<file path="src/rtl/ex_mem_reg.sv">
// EX->MEM pipeline register with stall/flush handling.
// Also carries multi-cycle accumulate state back to EX while EX is stalled.
module ex_mem_reg #(
  parameter int REG_W  = 32,
  parameter int ADDR_W = 5,
  parameter int CNT_W  = 2
) (
  input  logic               clk,
  input  logic               rst,
  input  logic [5:0]         stall,
  input  logic               flush,
  input  logic [REG_W-1:0]   ex_wdata,
  input  logic [ADDR_W-1:0]  ex_wd,
  input  logic               ex_wreg,
  input  logic               ex_whilo,
  input  logic [REG_W-1:0]   ex_hi,
  input  logic [REG_W-1:0]   ex_lo,
  input  logic [2*REG_W-1:0] hilo_i,
  input  logic [CNT_W-1:0]   cnt_i,
  output logic [REG_W-1:0]   mem_wdata,
  output logic [ADDR_W-1:0]  mem_wd,
  output logic               mem_wreg,
  output logic               mem_whilo,
  output logic [REG_W-1:0]   mem_hi,
  output logic [REG_W-1:0]   mem_lo,
  output logic [2*REG_W-1:0] hilo_o,
  output logic [CNT_W-1:0]   cnt_o
);

  logic bubble;
  logic hold;
  logic unused_stall;

  // EX stalled while MEM runs -> NOP into MEM; both stalled -> freeze.
  // stall[3]=0 with stall[4]=1 falls through to advance.
  assign bubble       = stall[3] & ~stall[4];
  assign hold         = stall[3] & stall[4];
  assign unused_stall = ^{stall[5], stall[2:0]};

  // MEM-side slot: flush > bubble > hold > advance.
  always_ff @(posedge clk or posedge rst) begin
    if (rst) begin
      mem_wdata <= '0;
      mem_wd    <= '0;
      mem_wreg  <= 1'b0;
      mem_whilo <= 1'b0;
      mem_hi    <= '0;
      mem_lo    <= '0;
    end else if (flush || bubble) begin
      mem_wdata <= '0;
      mem_wd    <= '0;
      mem_wreg  <= 1'b0;
      mem_whilo <= 1'b0;
      mem_hi    <= '0;
      mem_lo    <= '0;
    end else if (!hold) begin
      mem_wdata <= ex_wdata;
      mem_wd    <= ex_wd;
      mem_wreg  <= ex_wreg;
      mem_whilo <= ex_whilo;
      mem_hi    <= ex_hi;
      mem_lo    <= ex_lo;
    end
  end

  // Accumulate state: kept only while EX is stalled, retired on advance.
  always_ff @(posedge clk or posedge rst) begin
    if (rst) begin
      hilo_o <= '0;
      cnt_o  <= '0;
    end else if (flush) begin
      hilo_o <= '0;
      cnt_o  <= '0;
    end else if (bubble) begin
      hilo_o <= hilo_i;
      cnt_o  <= cnt_i;
    end else if (!hold) begin
      hilo_o <= '0;
      cnt_o  <= '0;
    end
  end

endmodule
</file>
<file path="config.mk">
export PLATFORM = ihp-sg13g2
export DESIGN_NAME = ex_mem_reg
export DESIGN_NICKNAME = d
export VERILOG_FILES = /design/src/rtl/ex_mem_reg.sv
export SDC_FILE = /design/constraint.sdc
export NUM_CORES = 1
export LEC_CHECK = 0
export BUFFER_PORTS_ARGS = -buffer_cell sg13g2_buf_4
export CAP_MARGIN = 20
export CORE_MARGIN = 20
export CORE_UTILIZATION = 45
export CTS_CLUSTER_DIAMETER = 40
export DETAILED_ROUTE_END_ITERATION = 12
export PLACE_DENSITY = 0.89
export RECOVER_POWER = 100
export SYNTH_ARGS = -nofsm -noshare
export SYNTH_HDL_FRONTEND = slang
export SYNTH_SLANG_ARGS = --single-unit
</file>
<file path="constraint.sdc">
create_clock -name clk -period 3.4 [get_ports clk]
set_clock_uncertainty 0.15 [all_clocks]
set_input_delay 0 -clock clk [delete_from_list [all_inputs] [get_ports clk]]
set_output_delay 0 -clock clk [all_outputs]
set_load 0.03 [all_outputs]
</file>
==> key figures, run 1 <==
Drt
  • Metal2 WL: 29.5 mm
  • Vias: 9390
  • Metal4 wire length: 5.29 mm
  • Vias per inst: 6.40
  • Final WL: 53.4 mm
  • First DRT Iteration DRCs: 845
  • DR pass1 iterations: 5
  • Metal3 WL: 18.5 mm
  • Routed len/inst: 36.4 um
  • DR DRC count: 0
  • ANT nets after route: 0

Clock tree
  • CTS tree: done
  • Worst skew pair latency: 0.37 ns
  • TritonCTS Sinks: 169
  • TritonCTS Buffers: 49
  • Worst-path clk slew: 0.03 ns
  • Max Root-Sink Buffers: 3
  • CTS Root Buffer Type: buf_8
  • H-tree Lvls: 5
  • Resized cells post-CTS: 0

Pwr
  • Combinational power share: 11.7%
  • Net Switching: 0.00105 W
  • Int Pwr: 0.00453 W
  • Switching Share: 18.8%
  • Worst vdd ir: ~3300 uV
  • Seq pwr share: 50.4%
  • Leak: just under 700 nW
  • Clock network fraction of design power: 37.9%
  • PwrDens: roughly 240 nW/um^2

Logic synthesis
  • Mux cell area share after synthesis: 0%
  • Post-synthesis register bit count: 169
  • Yosys warns: 1
  • Compound-Gate Fraction of Synth Area: 12.5%
  • Mapped Cells: 746
  • Area of the mapped netlist: 14000 sq um
  • Post-synthesis sequential area ratio: 59.0%
  • Synth cell types: 12
  • Avg Synthesized Cell Area: 18.8 sq um
  • Mapped Nets: 924
  • Main combinational cell family by area after synthesis: simple AND/OR/NAND/NOR gates
  • Xor and xnor area share after synthesis: 0%
  • Simple-Gate Fraction of Synth Area: 21.1%

Setup path
  • Arrival @ worst endpoint: 2.08 ns
  • Worst setup EP type: flop
  • Critical Path RT: 3.50 ns
  • Worst r2r src: mem_lo[20]$_DFFE_PP0P_
  • Worst setup path startpoint: flush
  • Max Fanout on Critical Path: 8
  • Critical path launch point type: input port
  • Setup CP Type: input port to flop

STA
  • Maximum clock rate: 506 MHz
  • Final setup margin: 1.42 ns
  • Max-fanout violation count: 1
  • Hold Worst Slack: 0.0377 ns
  • Setup Viol. Count Final: 0
  • Period utilisation layout: 58.1%
  • Final Hold Fails: 0
  • Worst slew margin: 88.8%
  • Setup TNS: 0 ns
  • RSZ-0062 raised after global routing: false
  • Max-slew violation count: 0
  • Worst-margin pin slew: 0.281 ns
  • Final min period: around 2.0 ns

Global routing
  • Number of global-route vias before repair: 8959
  • GRT Total Usage: between 10% and 20%
  • First-pass GRT wire length: 76.0 mm
  • Largest net degree at the start of global routing: 17
  • Antenna violations before repair: 0
  • GR Overflow Total: 0

Floorplanning
  • Die H: 217 um
  • Core Rows: 45
  • # Taps: 0
  • Initial Util: 46.8%
  • Io pins: 347
  • Die W: between 200 and 250 um
  • Die Area: about 47000 sq um
  • Core ar.: 30000 sq um

Cells and area
  • Multi-input combinational cell area: 4520 sq um
  • Share of cells above drive strength 1: between 10% and 20%
  • Area Overhead vs Synth: 66.2%
  • Fillers: 1050
  • Seq. cell area: 8280 sq um
  • Utilization after layout: ~80%
  • N_diodes: 0
  • Nets: ~1.6k
  • Final instance area: about 23000 sq um

Place
  • Number of I/O port buffers: 342
  • Placement Setup Slack: 1.84 ns
  • DP Area: roughly 19000 sq um
  • RD Place Congestion: 0.606
  • DP Wirelength: 30.6 mm

Min path
  • Hold Crit Start: ex_wdata[22]
  • Hold Path Class: input port to flop

Run
  • Maxcap violations: 0

Outcome
  • Run status: finished, violations left
  • Failing checks: max-fanout violations
## Yosys cell counts
cell type / count / area [sq um]
a21oi_1: 129 / 1170
nand2b_2: 1 / 14.5
nand2_1: 66 / 479
a21oi_2: 40 / 581
buf_1: 12 / 87.1
nand3_1: 103 / 934
buf_2: 21 / 191
buf_8: 27 / 637
buf_4: 8 / 116
inv_1: 1 / 5.44
dfrbpq_1: 169 / 8280
nand2b_1: 169 / 1530
## metrics by stage
stage	instances	power, W
6_report	1467	0.00557
5_1_grt	1467	0.00571
4_1_cts	1441	0.00554
3_5_place_dp	1142	0.00332
3_3_place_gp	1142	0.00331
2_1_floorplan	746	0.00310
## final timing paths
path | endpoint | slack, ns | depth (start not counted)
min reg2reg | hilo_o[45]$_DFFE_PP0P_ | 0.15 | 2
min in group asynchronous | hilo_o[0]$_DFFE_PP0P_ | 0.34 | 3
max in group asynchronous | mem_hi[31]$_DFFE_PP0P_ | 1.58 | 7
min | mem_wdata[22]$_DFFE_PP0P_ | 0.04 | 4
max reg2reg | mem_lo[20]$_DFFE_PP0P_ | 2.26 | 3
max | mem_lo[5]$_DFFE_PP0P_ | 1.42 | 9
## flip-flops by register name (all words and copies together) (netlist names)
name / count
mem_lo: 32
mem_wdata: 32
mem_wd: 5
mem_whilo: 1
mem_wreg: 1
mem_hi: 32
cnt_o: 2
hilo_o: 64
## logic make-up (layout without fill, tap and decap cells)
logic type             Yosys count  count (layout)
and+or+nand+nor                339             339
buffers and inverters           69             790
AOI/OAI and AO/OA              169             169
DFF                            169             169
## layout by cell type, fill, tap and decap left out
cell / synthesis / routed
buf_8: 27 / 33
dlygate4sd3_1: 0 / 267
a21oi_1: 129 / 164
nand2_1: 66 / 66
buf_16: 0 / 16
dfrbpq_1: 169 / 169
buf_4: 8 / 166
dlygate4sd2_1: 0 / 4
a21oi_2: 40 / 5
buf_1: 12 / 294
nand3_1: 103 / 103
inv_1: 1 / 10
nand2b_1: 169 / 170
## critical path, stage by stage
cell,delay (ns)
dlygate4sd3_1,0.35
buf_1,0.17
buf_1,0.22
buf_1,0.21
buf_1,0.22
buf_1,0.23
buf_1,0.21
a21oi_1,0.06
dlygate4sd3_1,0.39
## per-layer routing
layer | global-route usage (%) | part of all wire [%] | vias to the layer above
Metal1 | - | - | 4076
Metal2 | 40.9 | 55 | 4679
Metal3 | 17.7 | 35 | 624
Metal4 | 2.35 | 9.9 | 11
Metal5 | 0 | 0.071 | -
## layout make-up
| class | count | area share (%) |
|---|---|---|
| clock inverter | 9 | 0.210 |
| clock buffer | 49 | 6.45 |
| timing repair buffer | 731 | 38.4 |
| sequential | 169 | 35.5 |
| multi-input combinational | 508 | 19.4 |
| inverter | 1 | 0.0233 |
## repair_timing
item                                   CTS  global route
hold buffers                           241            26
endpoints found under the hold margin  181            17
setup buffers                            0             0
## power groups by stage
stage	combinational [W]	sequential, W	clock, W
after floorplan	0.000185	0.00292	0
after global placement	0.000479	0.00283	0
after detailed placement	0.000489	0.00283	0
after CTS	0.000654	0.00281	0.00208
after global routing	0.000686	0.00281	0.00221
final	0.000652	0.00281	0.00211
Power figures use the tool's default switching activity.
==> inputs of run 2 (changes only) <==
Settings changed: PLACE_DENSITY 0.89 to 0.85.
Clock period 3.4 ns to 1.9 ns, I/O delays scaled along.
==> run 2 against run 1 <==
The flow still finishes with violations (max-fanout violations). Critical path depth is 1 lower. Highest routed layer unchanged. Die area stayed put. Largest cell class unchanged. Clock-buffer cell count stayed put. Hold slack better by 0.0071 ns. Utilization is 2.3 points higher. Setup slack worse by 1.2 ns. Critical endpoint is now mem_lo[13]$_DFFE_PP0P_. Critical path type unchanged. Sequential cell count stayed put.
==> key figures, run 2 (same netlist as run 1, synthesis figures left out) <==
Cells and area
  • Largest reg by FF count: hilo_o
  • Multi-input combinational cell area: 4570 sq um (+1.2%)
  • Seq. cell area: 8280 sq um (unchanged)
  • Max reg flops: 64 (unchanged)
  • Area Overhead vs Synth: 71.1%
  • Fillers: 993 (-5.4%)
  • Nets: 1681 (+2.6%)
  • Commonest non-fill, non-tap cells in the layout: dlygate4sd3_1, buf_1, nand2b_1
  • N_diodes: 0 (unchanged)
  • Share of cells above drive strength 1: 14.8% (-0.23 points)
  • Utilization after layout: 80.1% (+2.3 points)

STA
  • Final Hold Fails: 0 (unchanged)
  • Max-slew violation count: 0 (unchanged)
  • Maximum clock rate: approximately 600 MHz
  • Worst-margin pin slew: 0.271 ns (-0.0106 ns)
  • Setup Viol. Count Final: 0 (unchanged)
  • Final min period: approximately 1.7 ns
  • Max-fanout violation count: 1 (unchanged)
  • Worst slew margin: 89.2% (+0.42 points)
  • Period utilisation layout: 88.1%
  • Setup TNS: 0 ns (unchanged)
  • RSZ-0062 raised after global routing: false
  • Final setup margin: 0.227 ns (-1.20 ns)

Global routing
  • Largest net degree at the start of global routing: 17 (unchanged)
  • Antenna violations before repair: 0 (unchanged)
  • GRT Total Usage: 14.7% (+0.19 points)
  • First-pass GRT wire length: 76.5 mm (+0.72%)
  • Number of global-route vias before repair: 8974 (+0.17%)
  • GR Overflow Total: 0 (unchanged)

Drt
  • Metal3 WL: 20.5 mm (+11%)
  • Top Layer Used: Metal5
  • Metal4 wire length: 8.02 mm (+52%)
  • Final WL: 59.6 mm (+12%)
  • ANT nets after route: 0 (unchanged)
  • First DRT Iteration DRCs: 941 (+11%)
  • DR DRC count: 0 (unchanged)
  • Routed len/inst: 39.5 um (+8.5%)
  • DR pass1 iterations: 5 (unchanged)
  • Vias: 9910 (+5.5%)
  • Metal2 WL: 31.1 mm (+5.3%)
  • Vias per inst: 6.56 (+2.5%)

Place
  • Number of I/O port buffers: 342 (unchanged)
  • RD Place Congestion: 0.605 (-0.21%)
  • Placement Setup Slack: 0.591 ns (-1.25 ns)
  • DP Wirelength: 30.7 mm (+0.39%)

Floorplanning
  • Core Rows: 45 (unchanged)
  • Core ar.: 30000 sq um (unchanged)
  • Io pins: 347 (unchanged)
  • Die H: 217 um (unchanged)
  • Die Area: 46900 sq um (unchanged)
  • # Taps: 0 (unchanged)
  • Die W: 217 um (unchanged)
  • Initial Util: 46.8% (unchanged)

Setup path
  • Critical path launch point type: input port
  • Setup CP Type: input port to flop
  • Max Fanout on Critical Path: 8 (unchanged)
  • Arrival @ worst endpoint: 1.78 ns (-0.30 ns)
  • Critical Path RT: 2.01 ns (-1.49 ns)
  • Worst setup EP type: flop

Pwr
  • Total Power: 0.0101 W (+81%)
  • PwrDens: 422 nW/um^2 (+76%)
  • Worst vdd ir: 4200 uV (+28%)
  • Leak: 661 nW (-3.9%)

Clock tree
  • Worst-path clk slew: 0.03 ns (about the same)
  • CTS Root Buffer Type: buf_8
  • Max Root-Sink Buffers: 3 (unchanged)
  • H-tree Lvls: 5 (unchanged)
  • Resized cells post-CTS: 0 (unchanged)
  • CTS tree: done
  • TritonCTS Buffers: 49 (unchanged)
  • TritonCTS Sinks: 169 (unchanged)
  • Worst skew pair latency: 0.37 ns (about the same)

Run
  • Maxcap violations: 0 (unchanged)

Min path
  • Hold Path Class: input port to flop

Outcome
  • Run status: finished, violations left
  • Failing checks: max-fanout violations
[run 2: through the flow]
| stage | hold WS, ns | std cells | area, sq um |
|---|---|---|---|
| 3_5_place_dp | 0.0291 | 1150 | 18900 |
| 3_3_place_gp | 0.0246 | 1150 | 18900 |
| 5_1_grt | 0.0254 | 1510 | 24000 |
| 2_1_floorplan | -0.0427 | 746 | 14000 |
| 4_1_cts | -0.341 | 1450 | 24400 |
| 6_report | 0.0447 | 1510 | 24000 |
[run 2: area by class of cell]
type	instances	area share, %
repair buffers	774	40.0
inverters	1	0.0227
flip-flops and latches	169	34.5
clock buffers	49	6.27
clock inverters	9	0.204
multi-input cells	508	19.0
[run 2: per-layer routing]
| layer | vias to the layer above | GRT usage (%) |
|---|---|---|
| Metal5 | - | 0 |
| Metal4 | 6 | 3.15 |
| Metal3 | 847 | 17.7 |
| Metal2 | 4886 | 41.0 |
| Metal1 | 4171 | - |
[run 2: power by group]
group | internal [W] | switching [W] | total, W
Sequential | 0.00498 | 0.0000612 | 0.00504
Combinational | 0.000646 | 0.000589 | 0.00124
Clock | 0.00252 | 0.00133 | 0.00384
Total | 0.00814 | 0.00198 | 0.0101
[run 2: path summary, 6_finish.rpt]
kind,startpoint,cells past startpoint,end,slack [ns]
worst max register to register,mem_lo[13]$_DFFE_PP0P_,3,mem_lo[13]$_DFFE_PP0P_,0.75
min in group asynchronous,rst,3,hilo_o[3]$_DFFE_PP0P_,0.42
worst min-delay path,hilo_i[37],4,hilo_o[37]$_DFFE_PP0P_,0.04
max in group asynchronous,rst,6,mem_lo[31]$_DFFE_PP0P_,0.34
worst max-delay path,stall[3],8,mem_lo[13]$_DFFE_PP0P_,0.23
worst min register to register,hilo_o[37]$_DFFE_PP0P_,2,hilo_o[37]$_DFFE_PP0P_,0.15
[run 2: what timing repair did]
action                                 CTS  global route
setup buffers                            0             0
endpoints found under the hold margin  180            50
hold buffers                           242            60
[run 2: worst max-delay path: stages]
cell	delay, ns
buf_1	0.16
buf_1	0.24
buf_1	0.23
buf_1	0.20
buf_1	0.23
nand3_1	0.19
a21oi_1	0.14
dlygate4sd3_1	0.40
==> inputs of run 3 (changes only) <==
Settings changed: CORE_MARGIN 20 to not set.
==> run 3 against run 2 <==
The run still ends with max-fanout violations unresolved. First-iteration DRC count is 19% lower. Utilization fell by 2.7 points. Non-clock buffer count down 16. Sequential power about the same. Largest cell class unchanged. Via count down 4.7%. Hold slack lost 0.0096 ns. Maximum frequency increased by 3.5%. Critical path depth unchanged. Critical path type unchanged. Total power fell by 0.75%. Cell count shrank 1.1%.
==> key figures, run 3 (same netlist as run 1, synthesis figures left out) <==
Pwr
  • Leak: 710 nW (+7.5%)
  • Worst vdd ir: 6670 uV (+59%)
  • Total Power: 0.0100 W (-0.75%)
  • PwrDens: 423 nW/um^2 (+0.42%)

Drt
  • DR DRC count: 0 (unchanged)
  • DR pass1 iterations: 5 (unchanged)
  • Vias per inst: 6.32 (-3.7%)
  • Routed len/inst: 36.5 um (-7.5%)
  • Vias: 9441 (-4.7%)
  • ANT nets after route: 0 (unchanged)
  • Final WL: 54.5 mm (-8.5%)
  • First DRT Iteration DRCs: 761 (-19%)

Cells and area
  • Area Overhead vs Synth: 69.1%
  • Commonest non-fill, non-tap cells in the layout: buf_1, dlygate4sd3_1, nand2b_1, dfrbpq_1, buf_4
  • Share of cells above drive strength 1: 15.3% (+0.56 points)
  • Max reg flops: 64 (unchanged)
  • N_diodes: 0 (unchanged)
  • Commonest non-fill, non-tap cell in the layout: buf_1
  • Fillers: 1097 (+10%)
  • Multi-input combinational cell area: 4540 sq um (-0.71%)
  • Nets: 1665 (-0.95%)
  • Largest reg by FF count: hilo_o
  • Fin cells: 1494 (-1.1%)
  • Final instance area: 23700 sq um (-1.2%)
  • Utilization after layout: 77.4% (-2.7 points)
  • Seq. cell area: 8280 sq um (unchanged)

Clock tree
  • TritonCTS Buffers: 49 (unchanged)
  • Worst skew pair latency: 0.37 ns (about the same)
  • Max Root-Sink Buffers: 3 (unchanged)
  • CTS tree: done
  • Worst-path clk slew: 0.03 ns (about the same)
  • TritonCTS Sinks: 169 (unchanged)
  • Resized cells post-CTS: 0 (unchanged)
  • CTS Hold Bufs: 242 (unchanged)
  • H-tree Lvls: 5 (unchanged)
  • CTS Root Buffer Type: buf_8
  • Post-CTS Setup Inserts: 0 (unchanged)

Outcome
  • Failing checks: max-fanout violations
  • Run status: finished, violations left

Run
  • Maxcap violations: 0 (unchanged)

Global routing
  • GR Overflow Total: 0 (unchanged)
  • GRT Total Usage: 14.7% (+0.062 points)
  • Number of global-route vias before repair: 8745 (-2.6%)
  • Antenna violations before repair: 0 (unchanged)
  • Largest net degree at the start of global routing: 17 (unchanged)
  • First-pass GRT wire length: 72.9 mm (-4.8%)

STA
  • Setup TNS: 0 ns (unchanged)
  • Worst-margin pin slew: 0.300 ns (+0.0292 ns)
  • Max-fanout violation count: 1 (unchanged)
  • Period utilisation layout: 85.1% (-3.0 points)
  • Setup Viol. Count Final: 0 (unchanged)
  • Max-slew violation count: 0 (unchanged)
  • Final min period: 1.62 ns (-0.0564 ns)
  • Maximum clock rate: 618 MHz (+3.5%)
  • Final Hold Fails: 0 (unchanged)
  • Worst slew margin: 88.0% (-1.2 points)
  • RSZ-0062 raised after global routing: false

Floorplanning
  • Core Rows: 46 (+2.2%)
  • Initial Util: 45.8% (-1.0 points)
  • Die H: 212 um (-2.3%)
  • Die W: 212 um (-2.3%)
  • Die Area: 44800 sq um (-4.6%)
  • Io pins: 347 (unchanged)
  • Core ar.: 30600 sq um (+2.2%)
  • # Taps: 0 (unchanged)

Place
  • DP Wirelength: 29.9 mm (-2.7%)
  • DP Area: 18900 sq um (about the same)
  • RD Place Congestion: 0.574 (-5.1%)
  • Number of I/O port buffers: 342 (unchanged)
  • DP Cell Count: 1149 (-0.087%)

Setup path
  • Max Fanout on Critical Path: 7 (-1)
  • Setup CP Type: input port to flop
  • Worst setup EP type: flop
  • Max stage delay cell, worst path: dlygate4sd3_1
  • Critical path buffers and inverters: 6 (unchanged)
  • Cell Chain, Critical Path: dlygate4sd3_1, buf_1, nand2b_2, buf_1, buf_1, buf_1, a21oi_1, dlygate4sd3_1
  • Arrival @ worst endpoint: 1.72 ns (-0.06 ns)
  • Most frequent CP cell: buf_1
  • Critical Path RT: 2.00 ns (about the same)
  • Critical path launch point type: input port
  • Critical Path Max Stage Delay: 0.39 ns (about the same)
  • CP delay by family, top: buffers and inverters

Min path
  • Hold Path Class: input port to flop
-- run 3: cell types whose count changed in the layout (fill, tap and decap cells not counted), moves of 3 or more --
cell	previous run	this run
a21oi_1	154	161
a21oi_2	15	8
buf_1	302	299
buf_4	159	169
dlygate4sd3_1	302	287
dlygate4sd2_1	11	1
-- run 3: final timing paths --
path | from | end | slack, ns | depth (start not counted)
max | flush | hilo_o[48]$_DFFE_PP0P_ | 0.28 | 8
min | ex_hi[17] | mem_hi[17]$_DFFE_PP0P_ | 0.04 | 4
max reg2reg | mem_lo[0]$_DFFE_PP0P_ | mem_lo[0]$_DFFE_PP0P_ | 0.77 | 3
min reg2reg | mem_lo[27]$_DFFE_PP0P_ | mem_lo[27]$_DFFE_PP0P_ | 0.16 | 2
max in group asynchronous | rst | hilo_o[23]$_DFFE_PP0P_ | 0.29 | 6
min in group asynchronous | rst | mem_hi[4]$_DFFE_PP0P_ | 0.66 | 4
-- run 3: power by group --
part           switching, W  internal, W  total (W)
logic              0.000565     0.000634    0.00120
clock network       0.00129      0.00251    0.00381
registers         0.0000558      0.00498    0.00503
-- run 3: area by class of cell --
class	count	share of cell area (%)
timing repair buffer	758	39.4
sequential	169	34.9
multi-input combinational	508	19.1
clock buffer	49	6.34
clock inverter	9	0.207
inverter	1	0.0229
-- run 3: worst min-delay path, stage by stage --
cell           delay, ns
dlygate4sd3_1       0.36
buf_4               0.08
nand2b_1            0.03
a21oi_1             0.05
-- run 3: metal layers --
layer	share of wire [%]	global-route usage (%)	up-vias	routed length [um]
Metal1	-	-	4144	-
Metal2	53	41.1	4645	28800
Metal3	35	17.7	642	19000
Metal4	12	3.18	10	6680
Metal5	0.093	0	-	51
-- run 3: per-stage QoR --
step | setup slack (ns) | hold WS (ns)
floorplan | 0.0793 | -0.0427
global placement | 0.739 | 0.0155
detailed placement | 0.707 | 0.0137
CTS | 0.479 | -0.340
global route | 0.173 | 0.0231
finish | 0.283 | 0.0352
